### src/rtl/rot_ififo.sv
// Read-data capture FIFO for the rotate engine: follows the AHB address/data
// pipeline, extracts the active byte/halfword lane of HRDATA and buffers it.
module rot_ififo #(
  parameter int P_DEPTH = 16,
  parameter int P_AW    = 4
) (
  input  logic              I_IFIFO_HCLK,
  input  logic              I_IFIFO_HRESET_N,
  input  logic [31:0]       I_IFIFO_HRDATA,
  input  logic [1:0]        I_IFIFO_HTRANS,
  input  logic              I_IFIFO_HWRITE,
  input  logic [2:0]        I_IFIFO_HSIZE,
  input  logic [1:0]        I_IFIFO_HADDR,
  input  logic              I_IFIFO_HREADY,
  input  logic              I_IFIFO_POP,
  input  logic              I_IFIFO_CLEAR,
  output logic [31:0]       O_IFIFO_DATA,
  output logic              O_IFIFO_EMPTY,
  output logic              O_IFIFO_FULL,
  output logic [P_AW:0]     O_IFIFO_COUNT,
  output logic              O_IFIFO_OVERFLOW
);

  localparam logic [P_AW:0] DEPTH_C = (P_AW+1)'(P_DEPTH);

  logic [31:0]     mem_q [P_DEPTH];
  logic [P_AW-1:0] wr_ptr_q, wr_ptr_d;
  logic [P_AW-1:0] rd_ptr_q, rd_ptr_d;
  logic [P_AW:0]   count_q, count_d;
  logic            empty_q, empty_d;
  logic            full_q, full_d;
  logic            ovf_q, ovf_d;
  logic            dp_valid_q, dp_valid_d;
  logic [2:0]      dp_size_q, dp_size_d;
  logic [1:0]      dp_lane_q, dp_lane_d;
  logic            push_req_s, push_s, pop_s, mem_we_s;
  logic [31:0]     wdata_s;

  // Little-endian lane select; unknown size codes pass the full word.
  function automatic logic [31:0] lane_extract(input logic [31:0] data,
                                               input logic [2:0]  size,
                                               input logic [1:0]  lane);
    logic [31:0] res;
    case (size)
      3'b000: begin
        case (lane)
          2'd0:    res = {24'h000000, data[7:0]};
          2'd1:    res = {24'h000000, data[15:8]};
          2'd2:    res = {24'h000000, data[23:16]};
          2'd3:    res = {24'h000000, data[31:24]};
          default: res = 32'h00000000;
        endcase
      end
      3'b001: begin
        if (lane[1]) res = {16'h0000, data[31:16]};
        else         res = {16'h0000, data[15:0]};
      end
      default: res = data;
    endcase
    return res;
  endfunction

  always_comb begin
    push_req_s = dp_valid_q & I_IFIFO_HREADY;
    pop_s      = I_IFIFO_POP & ~empty_q;
    // A full FIFO still accepts a beat when the head leaves on the same edge.
    push_s     = push_req_s & (~full_q | pop_s);
    mem_we_s   = push_s & ~I_IFIFO_CLEAR;
    wdata_s    = lane_extract(I_IFIFO_HRDATA, dp_size_q, dp_lane_q);

    wr_ptr_d   = wr_ptr_q;
    rd_ptr_d   = rd_ptr_q;
    count_d    = count_q;
    ovf_d      = ovf_q;
    dp_valid_d = dp_valid_q;
    dp_size_d  = dp_size_q;
    dp_lane_d  = dp_lane_q;

    if (I_IFIFO_CLEAR) begin
      wr_ptr_d   = {P_AW{1'b0}};
      rd_ptr_d   = {P_AW{1'b0}};
      count_d    = {(P_AW+1){1'b0}};
      ovf_d      = 1'b0;
      dp_valid_d = 1'b0;
    end else begin
      if (push_s) wr_ptr_d = wr_ptr_q + P_AW'(1);
      else        wr_ptr_d = wr_ptr_q;
      if (pop_s)  rd_ptr_d = rd_ptr_q + P_AW'(1);
      else        rd_ptr_d = rd_ptr_q;
      count_d = count_q + (P_AW+1)'(push_s) - (P_AW+1)'(pop_s);
      if (push_req_s & ~push_s) ovf_d = 1'b1;
      else                      ovf_d = ovf_q;
      if (I_IFIFO_HREADY) begin
        dp_valid_d = I_IFIFO_HTRANS[1] & ~I_IFIFO_HWRITE;
        dp_size_d  = I_IFIFO_HSIZE;
        dp_lane_d  = I_IFIFO_HADDR;
      end else begin
        dp_valid_d = dp_valid_q;
        dp_size_d  = dp_size_q;
        dp_lane_d  = dp_lane_q;
      end
    end

    empty_d = (count_d == {(P_AW+1){1'b0}});
    full_d  = (count_d == DEPTH_C);
  end

  always_ff @(posedge I_IFIFO_HCLK or negedge I_IFIFO_HRESET_N) begin
    if (!I_IFIFO_HRESET_N) begin
      wr_ptr_q   <= {P_AW{1'b0}};
      rd_ptr_q   <= {P_AW{1'b0}};
      count_q    <= {(P_AW+1){1'b0}};
      empty_q    <= 1'b1;
      full_q     <= 1'b0;
      ovf_q      <= 1'b0;
      dp_valid_q <= 1'b0;
      dp_size_q  <= 3'b000;
      dp_lane_q  <= 2'b00;
    end else begin
      wr_ptr_q   <= wr_ptr_d;
      rd_ptr_q   <= rd_ptr_d;
      count_q    <= count_d;
      empty_q    <= empty_d;
      full_q     <= full_d;
      ovf_q      <= ovf_d;
      dp_valid_q <= dp_valid_d;
      dp_size_q  <= dp_size_d;
      dp_lane_q  <= dp_lane_d;
    end
  end

  // Storage array carries no reset; only entries between the pointers are ever read.
  always_ff @(posedge I_IFIFO_HCLK) begin
    if (mem_we_s) mem_q[wr_ptr_q] <= wdata_s;
  end

  always_comb begin
    if (empty_q) O_IFIFO_DATA = 32'h00000000;
    else         O_IFIFO_DATA = mem_q[rd_ptr_q];
  end

  assign O_IFIFO_EMPTY    = empty_q;
  assign O_IFIFO_FULL     = full_q;
  assign O_IFIFO_COUNT    = count_q;
  assign O_IFIFO_OVERFLOW = ovf_q;

endmodule

### config.mk
export PLATFORM = ihp-sg13g2
export DESIGN_NAME = rot_ififo
export DESIGN_NICKNAME = d
export VERILOG_FILES = /design/src/rtl/rot_ififo.sv
export SDC_FILE = /design/constraint.sdc
export NUM_CORES = 1
export LEC_CHECK = 0
export BUFFER_PORTS_ARGS = -buffer_cell sg13g2_buf_2
export CAP_MARGIN = 20
export CORE_UTILIZATION = 40
export DETAILED_ROUTE_END_ITERATION = 10
export GPL_TIMING_DRIVEN = 0
export PLACE_DENSITY = 0.57
export SYNTH_ARGS = -nofsm -noshare
export SYNTH_HDL_FRONTEND = slang
export SYNTH_SLANG_ARGS = --single-unit
### constraint.sdc
create_clock -name I_IFIFO_HCLK -period 2.95 [get_ports I_IFIFO_HCLK]
set_input_delay 0.4425 -clock I_IFIFO_HCLK [delete_from_list [all_inputs] [get_ports I_IFIFO_HCLK]]
set_output_delay 0.4425 -clock I_IFIFO_HCLK [all_outputs]
set_load 0.01 [all_outputs]
==> impl_metrics.json, run 1 <==
{
  "die_y_um": 378,
  "synth_common_cells": "nand2_1 (560), o21ai_1 (544), dfrbpq_1 (534)",
  "drt-wirelength-per-cell_um": 42.8,
  "antenna_found_initial": 2,
  "wirelength_um": 135000,
  "yosys_warnings": 1,
  "die_x_um": 378,
  "synth_seq_area_share_pct": 55.5,
  "tritoncts": "done",
  "reg2reg_depth": 12,
  "end_kind": "primary output",
  "cp_max_fo": 8,
  "start_util_pct": 40.4,
  "synth_most_common_cell": "nand2_1",
  "nWellTaps": 0,
  "worst_r2r_startpoint": "O_IFIFO_FULL",
  "drive_above_1_share_pct": 14.1,
  "vias": 19700,
  "maxCapViolations": 0,
  "crit_start": "rd_ptr_q[0]",
  "pwr_density_cell_nw_per_um2": 332,
  "grt_use_total_pct": 12.2,
  "cp-endpoint": "O_IFIFO_DATA[22]",
  "drt_iter0_markers": 1170,
  "die_area_sq_um": 143000,
  "avgSynthCellArea_sq_um": 20.8,
  "insertedDiodeCount": 0,
  "dp_hpwl_um": 108000,
  "synth_area_leaders": "dfrbpq_1 (55%), mux4_1 (11%), o21ai_1 (10%)",
  "worst_pin_slew_ps": 749,
  "synthFlopType": "dfrbpq_1",
  "clk_pin_slew_worst_paths_ps": 20,
  "slew_viol_final": 0,
  "portBuffers": 81,
  "antenna_left": 0,
  "r2r_end": "mem_q[5][21]",
  "grt-ovfl-total": 0,
  "fin_cells": 3153,
  "final_util_pct": 49.3,
  "period_needed_ps": 2810,
  "cts_buffers": 84,
  "std_cell_rows": 90,
  "synthCells": 2263,
  "slew_headroom_pct": 70.1,
  "cts-root-buf": "buf_16",
  "setup_viol": 0,
  "yosysTopAreaCellShare_pct": 55.5,
  "finalClockSkew_ps": 27.2,
  "vias_per_cell": 6.26,
  "status": "complete, but fails checks",
  "area_growth_pct": 22.0,
  "place_inst": 3055,
  "rsz0062_at_grt": "false",
  "drv_fanout": 1,
  "violations": "fanout limit",
  "synth_seq_cells": 534,
  "ioPinCount": 85,
  "cts_buffer_depth": 3,
  "clock_latency_ps": 350,
  "synth_area_sq_um": 47200,
  "required_ps": 2510,
  "h-tree-depth": 4,
  "vdd_drop_max_v": 0.0114,
  "grt_pass1_wl_um": 186000,
  "nets": 3186,
  "place_congestion": 0.537,
  "clock.fmax_mhz": 356,
  "reg2reg_setup_slack_ps": 850,
  "dr.pass1.iters": 5,
  "cp.arrival_ps": 2360,
  "grt_max_degree": 17,
  "grt_pass1_vias": 20200,
  "start_kind": "flip-flop",
  "ys_types": 33,
  "path_class": "flip-flop to primary output",
  "synth_area_leader_cell": "dfrbpq_1",
  "p_leak_nw": 4080,
  "drc": 0,
  "hold_path.class": "primary input to flip-flop",
  "cts.sinks": 534,
  "period_share_pct": 95.2,
  "final-hold-violation-count": 0,
  "core_area_sq_um": 117000
}
==> layout by cell type, fill, tap and decap left out, types with 3 or more instances in the layout <==
cell type / n
nand2_1: 560
o21ai_1: 544
dfrbpq_1: 534
tiehi: 512
buf_1: 200
buf_2: 144
mux4_1: 130
buf_16: 103
buf_8: 100
buf_4: 83
mux2_1: 43
a21oi_1: 30
and2_1: 29
nor2_1: 26
a22oi_1: 23
nand3_1: 23
nand2b_1: 14
nor2b_1: 9
xor2_1: 7
xnor2_1: 6
inv_1: 5
nand4_1: 5
a21oi_2: 4
nor2_2: 4
nor3_1: 3
nand3b_1: 3
==> worst min-delay path by stage <==
stage	to	startpoint	slack, ps	cells past startpoint
finish	wr_ptr_q[3]	I_IFIFO_CLEAR	220	2
global route	wr_ptr_q[3]	I_IFIFO_CLEAR	160	2
CTS	wr_ptr_q[3]	I_IFIFO_CLEAR	160	2
detailed placement	mem_q[9][27]	mem_q[9][27]	280	2
global placement	mem_q[12][14]	mem_q[12][14]	270	2
floorplan	mem_q[0][0]	mem_q[0][0]	260	2
==> where the power goes <==
group	switching [mW]	total [mW]	internal, mW
registers	0.0563	10.1	10.0
clock network	2.35	7.13	4.77
logic	1.15	1.91	0.762
total	3.56	19.1	15.6
==> per-layer routing <==
metal   GRT usage [%]  wire length [um]  vias up
Metal3           21.7             65900      530
Metal5              0               399        -
Metal4          0.486              5060       33
Metal2           26.9             63700     9503
Metal1              -                 -     9683
==> sequential cells by signal, indices dropped and copies added (netlist names), 2 cells and up <==
register	flops
dp_lane_q	2
O_IFIFO_COUNT	5
dp_size_q	3
rd_ptr_q	4
wr_ptr_q	4
mem_q	512
==> layout make-up <==
| cell class | instances | area (sq um) |
|---|---|---|
| flip-flops and latches | 534 | 26200 |
| clock inverters | 1 | 7.26 |
| fillers | 6498 | 59100 |
| tie cells | 512 | 3720 |
| plain buffers | 252 | 4340 |
| clock buffers | 97 | 4400 |
| inverters | 6 | 34.5 |
| multi-input cells | 1470 | 16600 |
| repair buffers | 281 | 2250 |
==> repair_timing <==
action,in CTS,in global routing
setup endpoints to repair,30,12
setup buffers,0,0
hold buffers,0,0
resized for setup,24,9
pin swaps,1,2
==> kinds of logic after synthesis <==
family	Yosys count	synth area share, %
buffers and inverters	258	9.28
flip-flops	534	55.5
AO/OA/AOI/OAI	601	11.7
XOR/XNOR	13	0.400
AND/OR/NAND/NOR	683	11.0
multiplexers	173	12.2
other	1	0.0154
==> metrics by stage <==
stage | setup TNS, ps | cell area (sq um) | hold slack (ps) | setup slack, ps | power, mW
after CTS | 0 | 57500 | 165 | 7.10 | 19.1
after global placement | 0 | 51600 | 270 | 574 | 11.9
final | 0 | 57500 | 217 | 143 | 19.1
after floorplan | 0 | 50900 | 262 | 1480 | 11.2
after global routing | 0 | 57500 | 156 | 0.346 | 19.5
after detailed placement | -1860 | 53000 | 275 | -402 | 12.0
==> worst max-delay path, cell delays in order (launching register included) <==
cell and delay, ps:
dfrbpq_1 200, buf_4 140, buf_4 130, buf_2 180, buf_2 220, buf_2 280
mux4_1 150, and2_1 90, a21oi_1 70, o21ai_1 370, buf_2 190
No activity file was read; power rests on OpenSTA's default activity.
==> inputs of run 2 (changes only) <==
--- a/config.mk
+++ b/config.mk
@@ -5,11 +5,12 @@
 export SDC_FILE = /design/constraint.sdc
 export NUM_CORES = 1
 export LEC_CHECK = 0
-export BUFFER_PORTS_ARGS = -buffer_cell sg13g2_buf_2
+export BUFFER_PORTS_ARGS = -buffer_cell sg13g2_buf_1
 export CAP_MARGIN = 20
 export CORE_UTILIZATION = 40
 export DETAILED_ROUTE_END_ITERATION = 10
 export GPL_TIMING_DRIVEN = 0
+export HOLD_SLACK_MARGIN = 0.05
 export PLACE_DENSITY = 0.57
 export SYNTH_ARGS = -nofsm -noshare
 export SYNTH_HDL_FRONTEND = slang
==> impl_metrics.json, run 2 (synthesized netlist as in run 1, its figures left out) <==
{
  "largest_reg_flops": 512,
  "ioPinCount": 85,
  "whs_ps": 219,
  "period_needed_ps": 2750,
  "antenna_left": 0,
  "path_class": "flip-flop to primary output",
  "multi_input_area_sq_um": 16600,
  "end_kind": "primary output",
  "period_share_pct": 93.3,
  "insertedDiodeCount": 0,
  "grt-ovfl-total": 0,
  "cts_buffer_depth": 3,
  "required_ps": 2510,
  "pwr-share-comb_pct": 9.8,
  "rsz0062_at_grt": "false",
  "tritoncts": "done",
  "violations": "fanout limit",
  "start_kind": "flip-flop",
  "grt_use_total_pct": 12.1,
  "antenna_found_initial": 1,
  "setup_viol": 0,
  "die_area_sq_um": 143000,
  "final_cell_mix": "nand2_1 (560), o21ai_1 (544), dfrbpq_1 (534), tiehi (512), buf_1 (282)",
  "clk_pin_slew_worst_paths_ps": 30,
  "drt_iter0_markers": 1287,
  "dp_hpwl_um": 107000,
  "post-cts-setup-buffers": 0,
  "portBuffers": 81,
  "area_growth_pct": 21.7,
  "dr.pass1.iters": 4,
  "nWellTaps": 0,
  "clkPwrFrac_pct": 37.3,
  "pwr_density_cell_nw_per_um2": 332,
  "clock.fmax_mhz": 363,
  "layout_commonest_cell": "nand2_1",
  "final-hold-violation-count": 0,
  "cts.sinks": 534,
  "intPower_mw": 15.5,
  "p_switching_mw": 3.55,
  "cts-root-buf": "buf_16",
  "status": "complete, but fails checks",
  "start_util_pct": 40.4,
  "drt-wirelength-per-cell_um": 42.6,
  "die_x_um": 378,
  "grt_max_degree": 17,
  "cp.arrival_ps": 2310,
  "fill_cells": 6488,
  "p_leak_nw": 4090,
  "vdd_drop_max_v": 0.00610,
  "wirelength_um": 134000,
  "vias": 19800,
  "finalClockSkew_ps": 25.2,
  "fin_cells": 3153,
  "slew_viol_final": 0,
  "slew_headroom_pct": 74.3,
  "grt_pass1_wl_um": 186000,
  "swShare_pct": 18.6,
  "seq_power_share_pct": 52.8,
  "core_area_sq_um": 117000,
  "die_y_um": 378,
  "drive_above_1_share_pct": 11.5,
  "worst_pin_slew_ps": 644,
  "nets": 3186,
  "place_inst": 3055,
  "cp_max_fo": 8,
  "top_register": "mem_q",
  "place_congestion": 0.538,
  "h-tree-depth": 4,
  "vias_per_cell": 6.26,
  "std_cell_rows": 90,
  "clock_latency_ps": 360,
  "ff_latch_area_sq_um": 26200,
  "cts_buffers": 84,
  "drv_fanout": 1,
  "grt_pass1_vias": 20400,
  "drc": 0,
  "maxCapViolations": 0,
  "hold_path.class": "primary input to flip-flop"
}
[run 2: worst max-delay path: stages, from the launching register on]
cell and delay, ps:
dfrbpq_1 170, buf_2 80, buf_4 120, buf_4 150
buf_1 520, mux4_1 420, mux4_1 290, and2_1 110
buf_1 90
[run 2: power by group through the flow]
stage               combinational (mW)  sequential (mW)  clock [mW]
floorplan                         1.10             10.1           0
global placement                  1.70             10.2           0
detailed placement                1.85             10.2           0
CTS                               1.86             10.1        7.12
global route                      2.01             10.1        7.38
finish                            1.88             10.1        7.13
[run 2: final timing paths]
check / startpoint / endpoint / slack, ps / cells after the start
worst max-delay path: rd_ptr_q[2] / O_IFIFO_DATA[6] / 200 / 8
worst min-delay path: I_IFIFO_CLEAR / rd_ptr_q[3] / 220 / 2
worst max register to register: wr_ptr_q[1] / mem_q[1][31] / 860 / 10
worst min register to register: mem_q[11][7] / mem_q[11][7] / 280 / 2
max in group asynchronous: I_IFIFO_HRESET_N / O_IFIFO_COUNT[1] / 1580 / 5
min in group asynchronous: I_IFIFO_HRESET_N / dp_size_q[1] / 610 / 2
[run 2: through the flow]
step	utilization (%)	setup TNS (ps)	area [sq um]	power [mW]	worst slack, ps
global route	49.2	0	57400	19.5	4.92
CTS	49.2	0	57400	19.1	4.83
global placement	44.1	0	51500	11.9	487
floorplan	-	0	50900	11.2	1480
detailed placement	45.4	-1890	52900	12.0	-363
finish	49.2	0	57400	19.1	197
[run 2: final cells by class]
cell class | instances | area share, %
timing repair buffer | 281 | 3.69
sequential | 534 | 45.6
buffer | 252 | 7.57
inverter | 6 | 0.0601
multi-input combinational | 1470 | 29.0
clock buffer | 97 | 7.66
clock inverter | 1 | 0.0126
tie | 512 | 6.47
[run 2: repair_timing]
action,CTS,global route
pin swaps,1,3
hold buffers,0,0
setup endpoints to repair,30,12
hold endpoints to repair,0,0
gates resized for setup,24,11
[run 2: routing by layer]
| layer | up-vias | routed length, um | global-route usage (%) |
|---|---|---|---|
| Metal5 | - | 579 | 0.153 |
| Metal3 | 562 | 64700 | 21.3 |
| Metal4 | 16 | 4820 | 0.360 |
| Metal1 | 9659 | - | - |
| Metal2 | 9514 | 64200 | 27.2 |
